File: src/rtl/sdram_port_arbiter_pkg.sv
// Shared types for the two-master SDRAM port arbiter.
package sdram_arb_pkg;
  typedef enum logic [1:0] {IDLE, BUSY_M0, BUSY_M1} arb_state_t;
  typedef logic owner_t;
  localparam owner_t M0 = 1'b0;
  localparam owner_t M1 = 1'b1;
endpackage

File: src/rtl/sdram_port_arbiter_if.sv
// Single-word Avalon-MM port: the master modport issues commands, the slave modport answers.
interface sdram_port_arbiter_if #(
  parameter int ADDR_W = 23,
  parameter int DATA_W = 32,
  parameter int BE_W   = 4
);
  logic [ADDR_W-1:0] address;
  logic              read;
  logic              write;
  logic [DATA_W-1:0] writedata;
  logic [BE_W-1:0]   byteenable;
  logic              waitrequest;
  logic [DATA_W-1:0] readdata;
  logic              readdatavalid;

  modport master (output address, read, write, writedata, byteenable,
                  input  waitrequest, readdata, readdatavalid);
  modport slave  (input  address, read, write, writedata, byteenable,
                  output waitrequest, readdata, readdatavalid);
endinterface

File: src/rtl/sdram_port_arbiter_owner_fifo.sv
// In-order record of which master issued each outstanding read.
module arb_owner_fifo
  import sdram_arb_pkg::*;
#(
  parameter int DEPTH = 8,
  localparam int AW = $clog2(DEPTH)
) (
  input  logic    clk,
  input  logic    rst,
  input  logic    push,
  input  owner_t  push_data,
  input  logic    pop,
  output owner_t  head,
  output logic    empty,
  output logic    full,
  output logic [AW:0] count
);
  owner_t mem [DEPTH];
  logic [AW-1:0] wr_ptr, rd_ptr;
  logic do_push, do_pop;

  // A pop in the same cycle frees the slot, so a full FIFO still takes a push.
  assign do_pop  = pop && !empty;
  assign do_push = push && (!full || do_pop);
  assign empty   = (count == '0);
  assign full    = (count == (AW+1)'(DEPTH));
  assign head    = mem[rd_ptr];

  always_ff @(posedge clk) begin
    if (do_push) mem[wr_ptr] <= push_data;
  end

  always_ff @(posedge clk) begin
    if (rst) begin
      wr_ptr <= '0;
      rd_ptr <= '0;
      count  <= '0;
    end else begin
      if (do_push) wr_ptr <= wr_ptr + 1'b1;
      if (do_pop)  rd_ptr <= rd_ptr + 1'b1;
      count <= count + (AW+1)'(do_push) - (AW+1)'(do_pop);
    end
  end
endmodule

File: src/rtl/sdram_port_arbiter.sv
// Round-robin arbiter sharing one SDRAM controller port between two masters,
// with in-order routing of pipelined read data.
module sdram_port_arbiter
  import sdram_arb_pkg::*;
#(
  parameter int ADDR_W      = 23,
  parameter int DATA_W      = 32,
  parameter int BE_W        = 4,
  parameter int MAX_PENDING = 8
) (
  input  logic clk_clk,
  input  logic reset_reset,
  sdram_port_arbiter_if.slave  m0,
  sdram_port_arbiter_if.slave  m1,
  sdram_port_arbiter_if.master s,
  output logic err_unexpected_rdv
);
  localparam int PEND_W = $clog2(MAX_PENDING) + 1;

  arb_state_t state, state_d;
  owner_t     last, grant, cur, head;
  logic       grant_vld, accept, cand0, cand1;
  logic       fifo_empty, fifo_full;
  logic [PEND_W-1:0] pending;

  logic [ADDR_W-1:0] s_address_q;
  logic [DATA_W-1:0] s_writedata_q;
  logic [BE_W-1:0]   s_byteenable_q;
  logic              s_read_q, s_write_q;

  assign cur    = (state == BUSY_M1) ? M1 : M0;
  assign accept = (state != IDLE) && !s.waitrequest;
  // Registered occupancy: a beat returning this cycle frees a slot only next cycle.
  assign cand0  = m0.write || (m0.read && !fifo_full);
  assign cand1  = m1.write || (m1.read && !fifo_full);

  always_comb begin
    state_d   = state;
    grant_vld = 1'b0;
    grant     = M0;
    case (state)
      IDLE: begin
        if (cand0 && cand1) begin
          grant_vld = 1'b1;
          grant     = (last == M1) ? M0 : M1;
        end else if (cand0 || cand1) begin
          grant_vld = 1'b1;
          grant     = cand0 ? M0 : M1;
        end
        if (grant_vld) state_d = (grant == M1) ? BUSY_M1 : BUSY_M0;
      end
      BUSY_M0, BUSY_M1: if (!s.waitrequest) state_d = IDLE;
      default: state_d = IDLE;
    endcase
  end

  always_ff @(posedge clk_clk) begin
    if (reset_reset) begin
      state              <= IDLE;
      last               <= M1;
      s_address_q        <= '0;
      s_writedata_q      <= '0;
      s_byteenable_q     <= '0;
      s_read_q           <= 1'b0;
      s_write_q          <= 1'b0;
      err_unexpected_rdv <= 1'b0;
    end else begin
      state <= state_d;
      if (grant_vld) begin
        s_address_q    <= (grant == M1) ? m1.address    : m0.address;
        s_writedata_q  <= (grant == M1) ? m1.writedata  : m0.writedata;
        s_byteenable_q <= (grant == M1) ? m1.byteenable : m0.byteenable;
        s_read_q       <= (grant == M1) ? m1.read       : m0.read;
        s_write_q      <= (grant == M1) ? m1.write      : m0.write;
      end else if (accept) begin
        s_read_q  <= 1'b0;
        s_write_q <= 1'b0;
        last      <= cur;
      end
      if (s.readdatavalid && fifo_empty) err_unexpected_rdv <= 1'b1;
    end
  end

  arb_owner_fifo #(.DEPTH(MAX_PENDING)) u_owner_fifo (
    .clk       (clk_clk),
    .rst       (reset_reset),
    .push      (accept && s_read_q),
    .push_data (cur),
    .pop       (s.readdatavalid),
    .head      (head),
    .empty     (fifo_empty),
    .full      (fifo_full),
    .count     (pending)
  );

  assign s.address    = s_address_q;
  assign s.writedata  = s_writedata_q;
  assign s.byteenable = s_byteenable_q;
  assign s.read       = s_read_q;
  assign s.write      = s_write_q;

  // Master and controller complete the handshake in the same cycle.
  assign m0.waitrequest   = !((state == BUSY_M0) && !s.waitrequest);
  assign m1.waitrequest   = !((state == BUSY_M1) && !s.waitrequest);
  assign m0.readdata      = s.readdata;
  assign m1.readdata      = s.readdata;
  assign m0.readdatavalid = s.readdatavalid && (pending != '0) && (head == M0);
  assign m1.readdatavalid = s.readdatavalid && (pending != '0) && (head == M1);
endmodule

File: src/flat_wrapper.sv
// flat-port wrapper written by rule: the top's interface ports become plain ports
module sdram_port_arbiter_flat import sdram_arb_pkg::*;
#(
  parameter int ADDR_W      = 23,
  parameter int DATA_W      = 32,
  parameter int BE_W        = 4,
  parameter int MAX_PENDING = 8
)
  (clk_clk, reset_reset, err_unexpected_rdv, m0_address, m0_read, m0_write, m0_writedata, m0_byteenable, m0_waitrequest, m0_readdata, m0_readdatavalid, m1_address, m1_read, m1_write, m1_writedata, m1_byteenable, m1_waitrequest, m1_readdata, m1_readdatavalid, s_address, s_read, s_write, s_writedata, s_byteenable, s_waitrequest, s_readdata, s_readdatavalid);
  sdram_port_arbiter_if #(.ADDR_W(ADDR_W), .DATA_W(DATA_W), .BE_W(BE_W)) m0_i ();
  sdram_port_arbiter_if #(.ADDR_W(ADDR_W), .DATA_W(DATA_W), .BE_W(BE_W)) m1_i ();
  sdram_port_arbiter_if #(.ADDR_W(ADDR_W), .DATA_W(DATA_W), .BE_W(BE_W)) s_i ();
  input  logic clk_clk;
  input  logic reset_reset;
  output logic err_unexpected_rdv;
  input wire logic [$bits(m0_i.address)-1:0] m0_address;
  input wire logic [$bits(m0_i.read)-1:0] m0_read;
  input wire logic [$bits(m0_i.write)-1:0] m0_write;
  input wire logic [$bits(m0_i.writedata)-1:0] m0_writedata;
  input wire logic [$bits(m0_i.byteenable)-1:0] m0_byteenable;
  output wire logic [$bits(m0_i.waitrequest)-1:0] m0_waitrequest;
  output wire logic [$bits(m0_i.readdata)-1:0] m0_readdata;
  output wire logic [$bits(m0_i.readdatavalid)-1:0] m0_readdatavalid;
  input wire logic [$bits(m1_i.address)-1:0] m1_address;
  input wire logic [$bits(m1_i.read)-1:0] m1_read;
  input wire logic [$bits(m1_i.write)-1:0] m1_write;
  input wire logic [$bits(m1_i.writedata)-1:0] m1_writedata;
  input wire logic [$bits(m1_i.byteenable)-1:0] m1_byteenable;
  output wire logic [$bits(m1_i.waitrequest)-1:0] m1_waitrequest;
  output wire logic [$bits(m1_i.readdata)-1:0] m1_readdata;
  output wire logic [$bits(m1_i.readdatavalid)-1:0] m1_readdatavalid;
  output wire logic [$bits(s_i.address)-1:0] s_address;
  output wire logic [$bits(s_i.read)-1:0] s_read;
  output wire logic [$bits(s_i.write)-1:0] s_write;
  output wire logic [$bits(s_i.writedata)-1:0] s_writedata;
  output wire logic [$bits(s_i.byteenable)-1:0] s_byteenable;
  input wire logic [$bits(s_i.waitrequest)-1:0] s_waitrequest;
  input wire logic [$bits(s_i.readdata)-1:0] s_readdata;
  input wire logic [$bits(s_i.readdatavalid)-1:0] s_readdatavalid;
  assign m0_i.address = m0_address;
  assign m0_i.read = m0_read;
  assign m0_i.write = m0_write;
  assign m0_i.writedata = m0_writedata;
  assign m0_i.byteenable = m0_byteenable;
  assign m0_waitrequest = m0_i.waitrequest;
  assign m0_readdata = m0_i.readdata;
  assign m0_readdatavalid = m0_i.readdatavalid;
  assign m1_i.address = m1_address;
  assign m1_i.read = m1_read;
  assign m1_i.write = m1_write;
  assign m1_i.writedata = m1_writedata;
  assign m1_i.byteenable = m1_byteenable;
  assign m1_waitrequest = m1_i.waitrequest;
  assign m1_readdata = m1_i.readdata;
  assign m1_readdatavalid = m1_i.readdatavalid;
  assign s_address = s_i.address;
  assign s_read = s_i.read;
  assign s_write = s_i.write;
  assign s_writedata = s_i.writedata;
  assign s_byteenable = s_i.byteenable;
  assign s_i.waitrequest = s_waitrequest;
  assign s_i.readdata = s_readdata;
  assign s_i.readdatavalid = s_readdatavalid;
  sdram_port_arbiter #(.ADDR_W(ADDR_W), .DATA_W(DATA_W), .BE_W(BE_W), .MAX_PENDING(MAX_PENDING)) u_core (.clk_clk(clk_clk), .reset_reset(reset_reset), .m0(m0_i), .m1(m1_i), .s(s_i), .err_unexpected_rdv(err_unexpected_rdv));
endmodule
File: config.mk
export PLATFORM = asap7
export DESIGN_NAME = sdram_port_arbiter_flat
export DESIGN_NICKNAME = d
export VERILOG_FILES = /design/src/rtl/sdram_port_arbiter_pkg.sv /design/src/rtl/sdram_port_arbiter_if.sv /design/src/rtl/sdram_port_arbiter_owner_fifo.sv /design/src/rtl/sdram_port_arbiter.sv /design/src/flat_wrapper.sv
export SDC_FILE = /design/constraint.sdc
export NUM_CORES = 1
export LEC_CHECK = 0
export ABC_AREA = 1
export BUFFER_PORTS_ARGS = -buffer_cell BUFx2_ASAP7_75t_R
export CAP_MARGIN = 20
export CORE_ASPECT_RATIO = 1.5
export CORE_UTILIZATION = 40
export CORNER = WC
export DETAILED_ROUTE_END_ITERATION = 16
export HOLD_SLACK_MARGIN = 10.0
export PLACE_DENSITY_LB_ADDON = 0.05
export SLEW_MARGIN = 5
export SYNTH_ARGS = -nofsm -noshare
export SYNTH_HDL_FRONTEND = slang
export SYNTH_SLANG_ARGS = --single-unit
File: constraint.sdc
# times in ps, capacitances in fF
create_clock -name clk_clk -period 420 [get_ports clk_clk]
set_input_delay 21 -clock clk_clk [delete_from_list [all_inputs] [get_ports clk_clk]]
set_output_delay 21 -clock clk_clk [all_outputs]
set_load 2 [all_outputs]
Word level (Yosys, flattened, before mapping)
Memory sizes are Yosys's and may differ from the RTL's. A register that Yosys moved wholly into a read port is not among the register bits.
Index checks and enable logic that the tools add are counted.

word-level totals
  latch bits = 0
  input bits = 158
  bits in registers = 75
  bits in read-only memories = 0
  memories = 1
  memory bits (writable) = 8
  logic and storage cells = 80

cells by class
  $mul = 0
  equal/unequal tests = 5
  $add $sub $neg = 4
  reduce and logical (&&, ||, !) cells = 30
  $lt $le $gt $ge = 0
  multiplexer cells = 27
  div/mod/pow operators = 0
  bitwise gates (word level) = 2
  shift-type cells = 0

memory list
  name                     words  width  read ports  clocked after Yosys merged registers in  wr ports  line                                 text
  u_core.u_owner_fifo.mem  8      1      1           1                                        1         sdram_port_arbiter_owner_fifo.sv:18  owner_t mem [DEPTH];

operators by type and width
  kind                                            number
  two-way mux 32 bit                              1
  two-way mux 23 bit                              1
  two-way mux 1 bit                               18
  logical AND 1 bit                               13
  adder 3 x 1 -> 3 bit (second input constant)    2
  two-way mux 2 bit                               3
  two-way mux 3 bit                               2
  logical NOT 1 bit                               5
  adder 4 x 1 -> 4 bit                            1
  == test 4 bit (second input constant)           1
  logical NOT 4 bit                               1
  logical OR 1 bit                                4
  two-way mux 4 bit                               1
  one-hot mux 2 bit (2 select lines)              1
  AND reduction 2 bit                             2
  nonzero test 2 bit                              2
  nonzero test 4 bit                              1
  subtractor 4 x 1 -> 4 bit                       1
  == test 2 x 1 -> 1 bit (second input constant)  1
  == test 2 bit (second input constant)           1
  logical NOT 2 bit                               1
  != test 2 x 1 -> 1 bit (second input constant)  1
  != test 2 bit (second input constant)           1
  inverter 1 bit                                  2
  OR reduction 2 bit                              1

Longest topological paths before layout
Gate-level depths: netlist (run 1).

  depth in word-level cells = 11
  gate-level depth with buffers = 11
  depth with buffers taken out = 10

Cells and area by module
From an unflattened synthesis (run 1), not the netlist that was laid out.

second synthesis, totals
  cells, all modules = 634
  area total of the unflattened synthesis = 73.031 um^2

modules (own cells, without submodules)
  module              instances  area an instance (um^2)  cells each
  sdram_port_arbiter  1          57.620                   510
  arb_owner_fifo      1          15.411                   124

Least setup slack after synthesis (run 1)
OpenSTA, ideal clock, no wires.

  path kind = flip-flop to flip-flop
  start = register u_core.u_owner_fifo.count[1]
  end = register u_core.u_owner_fifo.count[2]
  library setup time = 30.0 ps
  cell stages (with the launch flop) = 10
  required time = 390.0 ps
  data arrival time = 425.3 ps
  buffers on the path = 0
  path slack = -35.3 ps
  cells stage by stage = DFFHQNx1 -> NAND2x1 -> OAI21x1 -> NOR2x1 -> INVx1 -> AOI21x1 -> INVx1 -> FAx1 -> XOR2x2 -> NOR2x1

between the ends
  cells in the longest elaborated chain, start to end = 7
  elaborated cells between the ends (all ways) = 9
  those cells by class = 2 x add/sub; 1 x eq/ne; 6 x reduce/logical

ends and longest elaborated chain
  item                           line                                 text
  start: declaration             sdram_port_arbiter_owner_fifo.sv:16  output logic [AW:0] count
  start signal: assignment       sdram_port_arbiter_owner_fifo.sv:41  count <= count + (AW+1)'(do_push) - (AW+1)'(do_pop);
  logical NOT 4 bit              sdram_port_arbiter_owner_fifo.sv:25  assign empty = (count == '0);
  logical NOT 1 bit              sdram_port_arbiter_owner_fifo.sv:23  assign do_pop = pop && !empty;
  logical AND 1 bit              sdram_port_arbiter_owner_fifo.sv:23
  logical OR 1 bit               sdram_port_arbiter_owner_fifo.sv:24  assign do_push = push && (!full || do_pop);
  logical AND 1 bit              sdram_port_arbiter_owner_fifo.sv:24
  adder 4 x 1 -> 4 bit           sdram_port_arbiter_owner_fifo.sv:41
  subtractor 4 x 1 -> 4 bit (*)  sdram_port_arbiter_owner_fifo.sv:41

Mark *: on every way between the ends. The rest lies on a longest branch, timed or not.
A chain may end at the register's enable or synchronous reset.

Worst setup path after layout (run 1)
  start = register u_core.u_owner_fifo.count[2]
  end = register u_core.s_writedata_q[0], in the netlist u_core.s.writedata[0]

between the ends
  cells in the longest elaborated chain, start to end = 10
  elaborated cells between the ends (all ways) = 18
  those cells by class = 1 x eq/ne; 10 x mux; 7 x reduce/logical

ends and longest elaborated chain
  item                                                   line                                                text
  == test 4 bit (*)                                      sdram_port_arbiter_owner_fifo.sv:26                 assign full = (count == (AW+1)'(DEPTH));
  logical NOT 1 bit (*)                                  sdram_port_arbiter.sv:34, sdram_port_arbiter.sv:35
  logical AND 1 bit, on equally long branches            sdram_port_arbiter.sv:34, sdram_port_arbiter.sv:35
  logical OR 1 bit, on equally long branches             sdram_port_arbiter.sv:34, sdram_port_arbiter.sv:35
  two-way mux 1 bit or logical OR 1 bit (tied branches)  sdram_port_arbiter.sv:48, sdram_port_arbiter.sv:46
  two-way mux 1 bit                                      sdram_port_arbiter.sv:46                            end else if (cand0 || cand1) begin
  two-way mux 1 bit                                      sdram_port_arbiter.sv:43                            if (cand0 && cand1) begin
  two-way mux 1 bit (2 in a row)                         sdram_port_arbiter.sv:41                            case (state)
  two-way mux 32 bit                                     sdram_port_arbiter.sv:71                            s_writedata_q <= (grant == M1) ? m1.writedata : m0.writedata;
  end signal: assignment                                 sdram_port_arbiter.sv:71
  end: declaration                                       sdram_port_arbiter.sv:27                            logic [DATA_W-1:0] s_writedata_q;

Mark *: on every way between the ends. The rest lies on a longest branch, timed or not. The select of a mux whose other input is x is not followed.

==> results of run 1 <==
[worst register-to-register path, delay by kind of cell (launching register included)]
family | cells | stage delay [ps]
AOI/OAI and AO/OA | 4 | 111
buffers and inverters | 4 | 129
DFF | 1 | 93
and+or+nand+nor | 3 | 75
[report_power, final]
part           internal (uW)  leakage [uW]  switching, uW
sequential               302         0.249           35.4
clock                   82.5        0.0446           67.5
combinational            276          1.10            320
[registers in the layout, indices dropped and copies added, names as in the netlist, named ones only]
signal,count
u_core.state,2
u_core.s.writedata,32
u_core.s.address,23
u_core.err_unexpected_rdv,1
u_core.u_owner_fifo.count,4
u_core.s.byteenable,4
u_core.last,1
u_core.u_owner_fifo.wr_ptr,3
u_core.s.write,1
u_core.u_owner_fifo.rd_ptr,3
u_core.u_owner_fifo.mem,8
u_core.s.read,1
[area by class of cell]
class                   instances  area, um2  area share (%)
clock buffers                  14      2.187           1.868
clock inverters                 2     0.1750          0.1494
inverters                     149      6.576           5.616
multi-input cells             352      36.92           31.53
flip-flops and latches         86      25.08           21.42
well taps                     122      3.558           3.038
repair buffers                547      42.60           36.38
[layer usage]
layer	vias up	track usage, %	routed length, um
M7	-	0	0
M6	0	0.4765	7
M5	32	4.917	168
M4	210	3.381	180
M3	404	19.77	1134
M2	3677	16.33	654
M1	2975	-	-
[metrics by stage]
step / hold WS, ps / TNS [ps]
final: 15.15 / -54.13
after global routing: 10.65 / -902.4
after CTS: -31.04 / -5.934
after detailed placement: 42.06 / -63.30
after global placement: 42.06 / -0.1177
after floorplan: 32.18 / -56.97
[worst max-delay path by stage]
stage	start	to	slack (ps)	cells after the start
2_1_floorplan	u_core.u_owner_fifo.count[1]	u_core.u_owner_fifo.count[2]	-31	9
3_3_place_gp	u_core.u_owner_fifo.count[2]	u_core.u_owner_fifo.count[2]	-0.1	10
3_5_place_dp	u_core.u_owner_fifo.count[3]	u_core.s.writedata[9]	-5	8
4_1_cts	register	m0_readdatavalid	-6	7
5_1_grt	u_core.u_owner_fifo.count[2]	u_core.s.writedata[9]	-25	11
6_report	u_core.u_owner_fifo.count[2]	u_core.s.writedata[0]	-6	11
[Yosys cell counts (all sizes together)]
| master | n | area, um2 |
|---|---|---|
| AND2 | 8 | 0.7582 |
| AND3 | 9 | 0.7873 |
| AO21 | 82 | 7.173 |
| AOI21 | 71 | 8.281 |
| AOI211 | 1 | 0.1750 |
| AOI22 | 1 | 0.1458 |
| BUF | 100 | 7.582 |
| DFFHQN | 86 | 25.08 |
| FA | 1 | 0.2041 |
| INV | 149 | 6.546 |
| NAND2 | 83 | 7.261 |
| NAND3 | 3 | 0.4811 |
| NOR2 | 13 | 1.196 |
| NOR3 | 1 | 0.1604 |
| OA21 | 1 | 0.1021 |
| OAI21 | 71 | 8.281 |
| OR3 | 4 | 0.3499 |
| XOR2 | 3 | 0.4811 |
[repair_timing]
action	CTS	global route
hold endpoints to repair	65	61
hold buffers	191	114
pin swaps	0	3
endpoints found under the setup margin	28	66
gates cloned	0	5
resized for setup	13	46
setup buffers	3	12
[logic make-up after synthesis]
group	count (synthesis)	share of synthesized area [%]
buffers and inverters	249	18.83
and+or+nand+nor	121	14.65
DFF	86	33.42
AOI/OAI and AO/OA	227	32.19
xor gates and xnor gates	3	0.6412
adders and majority gates	1	0.2720
==> flow_summary.json, run 1 <==
{
  "status": "finished with violations",
  "violations": "setup timing",
  "rrSetupSlack_ps": -6,
  "drive_gt1_share_pct": 51.83,
  "worstPathArrival_ps": 501,
  "vias_per_cell": 5.737,
  "netlist_instances": 687,
  "fin_util_pct": 63.91,
  "final_cell_mix": "514 x BUFx2, 147 x INVx1, 86 x DFFHQNx1",
  "critical_path_class": "register to register",
  "dpl.hpwl_mm": 1.347,
  "hold_depth": 5,
  "vias": 7298,
  "maxSlewHeadroom_pct": 50.66,
  "grt_pass1_vias": 6998,
  "worst_slack_ps": -6.244,
  "die_w_um": 13.18,
  "critical_path_buf_inv_count": 4,
  "p_total_uw": 1085,
  "io_buffers": 191,
  "avgSynthCellArea_um2": 0.1092,
  "drt_wl_total_mm": 2.144,
  "worst_path_largest_cell_delay_ps": 93,
  "post-route-period-util_pct": 101.5,
  "drv_slew": 0,
  "final_area_um2": 117.1,
  "yosysWarnings": 1,
  "place_ws_ps": -5.315,
  "fmax_ghz": 2.346,
  "critical-path-top-delay-family": "buffers and inverters",
  "grt_max_degree": 40,
  "vdd_drop_max_mv": 4.635,
  "period_needed_ps": 426.2,
  "track_usage_pct": 9.134,
  "worst_path_max_delay_cell": "DFFHQNx1",
  "die_y_um": 18.78,
  "ant_nets": 0,
  "setup_viol": 13,
  "whs_endpoint": "u_core.s.read",
  "p_per_area_nw_per_um2": 9264,
  "drt_iter0_drc": 36,
  "hold_class": "input port to register",
  "fp.coreArea_um2": 183.2,
  "cp-end-kind": "register",
  "cp_max_fo": 11,
  "initial_utilization_pct": 40.96,
  "clkLatencyLatePin_ps": 94,
  "hold_violations": 0,
  "critPathLaunchType": "register",
  "drc": 0,
  "clk_pin_slew_ps": 39,
  "ys_seq_area_share_pct": 33.42,
  "dr.pass1.iters": 4,
  "cts-root-buf": "BUFx4",
  "tightest_slew_ps": 157.9,
  "regToRegStartpoint": "u_core.u_owner_fifo.count[2]",
  "syn-cell-area_um2": 75.04,
  "area_growth_pct": 56.03,
  "rsz0062_at_grt": "true",
  "dp.cells": 931,
  "crit_chain": "INVx2 > NOR2x2 > NAND2x1 > AO21x1 > AOI21x1 > BUFx3 > BUFx3 > BUFx10 > NAND2x1 > OAI21x1 > AOI21x1",
  "ios": 288,
  "final_cells": 1272,
  "dieArea_um2": 247.5,
  "htree_levels": 3,
  "skew_ps": 5.544,
  "fin_nets": 1304,
  "grt_overflow": 0,
  "wire_per_inst_um": 1.686,
  "mostFrequentLayoutCell": "BUFx2",
  "cellLeakagePower_uw": 1.393,
  "rr_worst_depth": 11,
  "synth.distinct_cells": 24,
  "grt_pass1_wl_mm": 2.949,
  "maxCapViolCount": 0,
  "syn-num-nets": 846,
  "cp.required_ps": 495,
  "place_area_um2": 87.96,
  "n_fill_cell": 907,
  "cts_buffer_depth": 2,
  "cts_tree": "built",
  "rows": 61,
  "cts_sinks": 86,
  "min_from": "m0_read",
  "gp_congestion": 0.5382,
  "num_antenna_cells": 0,
  "worstReg2RegEnd": "u_core.s.writedata[0]",
  "cts_made_buffers": 9,
  "ys_ff_latch": 86
}
Power figures use the tool's default switching activity.
==> run 2: changes to the inputs <==
CORE_UTILIZATION = 39   (was 40)
CTS_BUF_LIST = BUFx4_ASAP7_75t_R BUFx8_ASAP7_75t_R   (was not set)
==> flow_summary.json, run 2 (synthesis results as in run 1) <==
{
  "status": "finished with violations",
  "violations": "setup timing",
  "ant_nets": 0,
  "rows": 62,
  "p_total_uw": 1053,
  "setup_viol": 23,
  "ios": 288,
  "die_w_um": 13.33,
  "clkLatencyLatePin_ps": 97,
  "cts_sinks": 86,
  "wl_m4_um": 172,
  "worst_path_largest_cell_delay_ps": 93,
  "whs_endpoint": "u_core.last",
  "fin_nets": 1309,
  "drv_slew": 0,
  "wire_per_inst_um": 1.660,
  "vias_per_cell": 5.689,
  "dr.pass1.iters": 4,
  "vdd_drop_max_mv": 5.154,
  "finalSetupTns_ps": -155.8,
  "critical_path_buf_inv_count": 2,
  "wl_m2_um": 670,
  "comb_power_share_pct": 57.0,
  "drive_gt1_share_pct": 52.81,
  "cp-end-kind": "register",
  "hold_depth": 6,
  "initial_utilization_pct": 39.72,
  "dieArea_um2": 253.0,
  "grt_max_degree": 39,
  "fp.coreArea_um2": 188.9,
  "rrSetupSlack_ps": -14,
  "routed-wl-m3_mm": 1.115,
  "hold_class": "input port to register",
  "drt_iter0_drc": 66,
  "min_from": "s_waitrequest",
  "io_buffers": 191,
  "cp.required_ps": 495,
  "critical-path-top-delay-family": "compound AO/OA/AOI/OAI gates",
  "dpl.hpwl_mm": 1.368,
  "cts_tree": "built",
  "cp_max_fo": 30,
  "final_area_um2": 117.3,
  "rsz0062_at_grt": "true",
  "drc": 0,
  "tightest_slew_ps": 154.1,
  "regToRegStartpoint": "u_core.u_owner_fifo.count[2]",
  "worstReg2RegEnd": "u_core.s.writedata[28]",
  "largest_reg_flops": 32,
  "place_area_um2": 88.37,
  "critPathLaunchType": "register",
  "p_per_area_nw_per_um2": 8979,
  "cts_made_buffers": 9,
  "fmax_ghz": 2.304,
  "cts_buffer_depth": 2,
  "area_growth_pct": 56.33,
  "critical_path_class": "register to register",
  "worstPathArrival_ps": 509,
  "clkPwrFrac_pct": 10.9,
  "maxCapViolCount": 0,
  "rr_worst_depth": 9,
  "worst_path_max_delay_cell": "DFFHQNx1",
  "seqPwrFrac_pct": 32.1,
  "gp_congestion": 0.5371,
  "internal_power_uw": 619.4,
  "die_y_um": 18.99,
  "maxSlewHeadroom_pct": 51.86,
  "worst_slack_ps": -14.02,
  "cellLeakagePower_uw": 1.383,
  "post-route-period-util_pct": 103.3,
  "cts-root-buf": "BUFx4",
  "crit_chain": "INVx2 > NOR2x2 > NAND2x1 > AO21x1 > AOI21x1 > BUFx10 > NAND2x1 > OAI21x1 > AOI21x1",
  "drt_wl_total_mm": 2.123,
  "skew_ps": 7.542,
  "grt_overflow": 0,
  "period_needed_ps": 434.0,
  "hold_violations": 0,
  "dr.max_layer_used": "M6",
  "clk_pin_slew_ps": 46,
  "final_cell_mix": "518 x BUFx2, 145 x INVx1, 86 x DFFHQNx1",
  "sw_frac_of_total_pct": 41.07,
  "track_usage_pct": 9.002,
  "mostFrequentLayoutCell": "BUFx2",
  "switchingPower_uw": 432.6,
  "grt_pass1_vias": 6765,
  "num_antenna_cells": 0,
  "grt_pass1_wl_mm": 2.960,
  "htree_levels": 3,
  "vias": 7276
}
==> run 2: per-layer routing <==
layer,vias up,global-route usage [%]
M7,-,0
M6,0,0.2757
M5,29,4.920
M4,195,3.148
M3,399,19.44
M2,3667,16.26
M1,2986,-
==> run 2: worst max path at each step <==
| stage | from | endpoint | slack (ps) | depth (start not counted) |
|---|---|---|---|---|
| 2_1_floorplan | u_core.u_owner_fifo.count[1] | u_core.u_owner_fifo.count[2] | -31 | 9 |
| 4_1_cts | register | m0_readdatavalid | -9 | 7 |
| 5_1_grt | u_core.u_owner_fifo.count[2] | u_core.s.writedata[28] | -26 | 9 |
| 6_report | u_core.u_owner_fifo.count[2] | u_core.s.writedata[28] | -14 | 9 |
| 3_3_place_gp | u_core.u_owner_fifo.count[1] | u_core.s.write | -5 | 9 |
| 3_5_place_dp | u_core.u_owner_fifo.count[1] | u_core.s.write | -8 | 9 |
==> run 2: worst reg2reg max path, stage by stage, from the launching register on <==
cell and delay [ps]:
DFFHQNx1 93, INVx2 28, NOR2x2 20, NAND2x1 26
AO21x1 41, AOI21x1 36, BUFx10 59, NAND2x1 61
OAI21x1 26, AOI21x1 20
==> run 2: timing repair <==
item | CTS | global route
endpoints found under the setup margin | 61 | 65
hold buffers | 191 | 117
hold endpoints to repair | 70 | 62
resized for setup | 10 | 48
pin swaps | 2 | 2
setup buffers | 5 | 13
cloned | 0 | 5
==> run 2: cell type report <==
class | instances | area [um2]
sequential | 86 | 25.08
multi-input combinational | 353 | 37.47
timing repair buffer | 551 | 42.72
fill | 962 | 71.62
clock buffer | 9 | 0.9185
inverter | 149 | 6.605
tap | 124 | 3.616
clock inverter | 7 | 0.9040
==> run 2: per-stage QoR <==
stage                     setup slack [ps]  hold slack, ps  cells  util [%]
after floorplan                     -30.78           32.18    687         -
after global routing                -25.95           13.98   1279     62.09
final                               -14.02           18.25   1279     62.09
after global placement              -4.526           42.06    932     46.77
after CTS                           -8.608          -32.40   1144     55.46
after detailed placement            -7.928           42.06    932     46.77
==> run 2: power by group through the flow <==
stage	Clock (uW)	Combinational, uW	Sequential (uW)
floorplan	0	389	342
global placement	0	507	347
detailed placement	0	509	348
CTS	115	543	338
global route	122	632	342
finish	114	601	338
==> run 3: changes to the inputs <==
ABC_CLOCK_PERIOD_IN_PS = 420   (was not set)
SETUP_SLACK_MARGIN = 30.0   (was not set)
==> flow_summary.json, run 3 (synthesis results as in run 1) <==
{
  "cts_buffer_depth": 2,
  "cts_made_buffers": 9,
  "internal_power_uw": 644.5,
  "fin_util_pct": 62.30,
  "comb_power_share_pct": 57.5,
  "rows": 62,
  "final_cell_mix": "510 x BUFx2, 144 x INVx1, 86 x DFFHQNx1",
  "tightest_slew_ps": 169.2,
  "clkPwrFrac_pct": 11.2,
  "clkLatencyLatePin_ps": 96,
  "cellLeakagePower_uw": 1.424,
  "fp.coreArea_um2": 188.9,
  "vias_per_cell": 5.685,
  "critPathLaunchType": "register",
  "htree_levels": 3,
  "cts_sinks": 86,
  "area_growth_pct": 56.85,
  "rsz0062_at_grt": "true",
  "initial_utilization_pct": 39.72,
  "p_per_area_nw_per_um2": 9164,
  "status": "finished with violations",
  "post-route-period-util_pct": 100.3,
  "gp_congestion": 0.5219,
  "worst_path_largest_cell_delay_ps": 104,
  "ant_nets": 0,
  "worstPathArrival_ps": 492,
  "wl_m4_um": 151,
  "critical_path_class": "register to register",
  "dpl.hpwl_mm": 1.342,
  "drive_gt1_share_pct": 51.94,
  "grt_overflow": 0,
  "vdd_drop_max_mv": 5.386,
  "dr.pass1.iters": 4,
  "maxCapViolCount": 0,
  "period_needed_ps": 421.3,
  "grt_pass1_vias": 7022,
  "maxSlewHeadroom_pct": 47.14,
  "clk_pin_slew_ps": 41,
  "grt_pass1_wl_mm": 3.158,
  "cp_max_fo": 8,
  "violations": "setup timing",
  "cp.required_ps": 491,
  "cpMostUsedCell": "AOI21x1",
  "worst_slack_ps": -1.273,
  "num_antenna_cells": 0,
  "switchingPower_uw": 432.7,
  "seqPwrFrac_pct": 31.3,
  "track_usage_pct": 9.711,
  "drc": 0,
  "cp-end-kind": "register",
  "fmax_ghz": 2.374,
  "wire_per_inst_um": 1.685,
  "setup_viol": 3,
  "wl_m2_um": 692,
  "skew_ps": 6.655,
  "die_y_um": 18.99,
  "crit_chain": "INVx4 > NOR2x2 > NAND2x2 > AO21x1 > AOI21x1 > BUFx6f > BUFx6f > BUFx12f > AOI21x1 > OAI21x1 > AOI21x1",
  "ios": 288,
  "fin_nets": 1311,
  "cts-root-buf": "BUFx4",
  "drv_slew": 0,
  "io_buffers": 191,
  "die_w_um": 13.33,
  "drt_iter0_drc": 68,
  "largest_reg_flops": 32,
  "vias": 7282,
  "dieArea_um2": 253.0,
  "grt_max_degree": 68,
  "hold_violations": 0,
  "cts_tree": "built",
  "mostFrequentLayoutCell": "BUFx2",
  "drt_wl_total_mm": 2.158,
  "routed-wl-m3_mm": 1.136,
  "place_ws_ps": -7.011,
  "hold_class": "input port to register",
  "sw_frac_of_total_pct": 40.12,
  "worst_path_max_delay_cell": "DFFHQNx1",
  "finalSetupTns_ps": -1.574
}
[run 3: changes by cell type in the layout (fill, tap and decap cells not counted), sizes merged]
cell | before | now
BUF | 560 | 565
CKINVDC | 1 | 0
INV | 155 | 153
[run 3: area by class of cell]
| cell class | instances | area (um2) |
|---|---|---|
| Fill cell | 983 | 71.22 |
| Timing Repair Buffer | 553 | 43.64 |
| Multi-Input combinational cell | 353 | 36.92 |
| Sequential cell | 86 | 25.08 |
| Inverter | 149 | 6.663 |
| Tap cell | 124 | 3.616 |
| Clock buffer | 12 | 1.443 |
| Clock inverter | 4 | 0.3499 |
[run 3: timing repair]
item / in CTS / in global routing
gates cloned: 7 / 0
pin swaps: 32 / 24
hold endpoints to repair: 73 / 61
setup buffers: 10 / 5
gates resized for setup: 51 / 15
setup endpoints to repair: 77 / 80
hold buffers: 196 / 110
[run 3: worst max-delay path, delay by kind of cell (launching register included)]
family                 cells  cell delay, ps
buffers and inverters      4             120
flip-flops                 1             104
AO/OA/AOI/OAI              5             128
AND/OR/NAND/NOR            2              42
[run 3: path summary, 6_finish.rpt]
path | cells after the start | startpoint | to | slack (ps)
setup / recovery | 11 | u_core.u_owner_fifo.count[2] | u_core.s.read | -1
hold / removal | 5 | reset_reset | u_core.u_owner_fifo.count[3] | 15
setup reg to reg | 11 | u_core.u_owner_fifo.count[2] | u_core.s.read | -1
hold reg to reg | 1 | u_core.err_unexpected_rdv | u_core.err_unexpected_rdv | 79
[run 3: routing by layer]
layer  part of all wire [%]  vias up  track usage, %
M1                        -     2989               -
M2                       32     3671           17.97
M3                       53      402           21.22
M4                      7.0      182           3.039
M5                      7.8       38           4.824
M6                     0.37        0          0.3759
M7                        0        -               0
[run 3: power groups by stage]
stage / logic (uW) / registers, uW / clock network [uW]
floorplan: 420 / 342 / 0
global placement: 511 / 345 / 0
detailed placement: 514 / 346 / 0
CTS: 601 / 337 / 123
global route: 652 / 341 / 129
finish: 621 / 337 / 121
[run 3: per-stage QoR]
stage	instance area, um2	hold slack, ps	std cells	total power [uW]
floorplan	77.10	32.14	687	762.1
global placement	88.59	42.06	937	856.3
detailed placement	88.59	42.06	937	859.7
CTS	108.7	-31.24	1166	1061
global route	117.7	13.55	1281	1121
finish	117.7	15.49	1281	1079
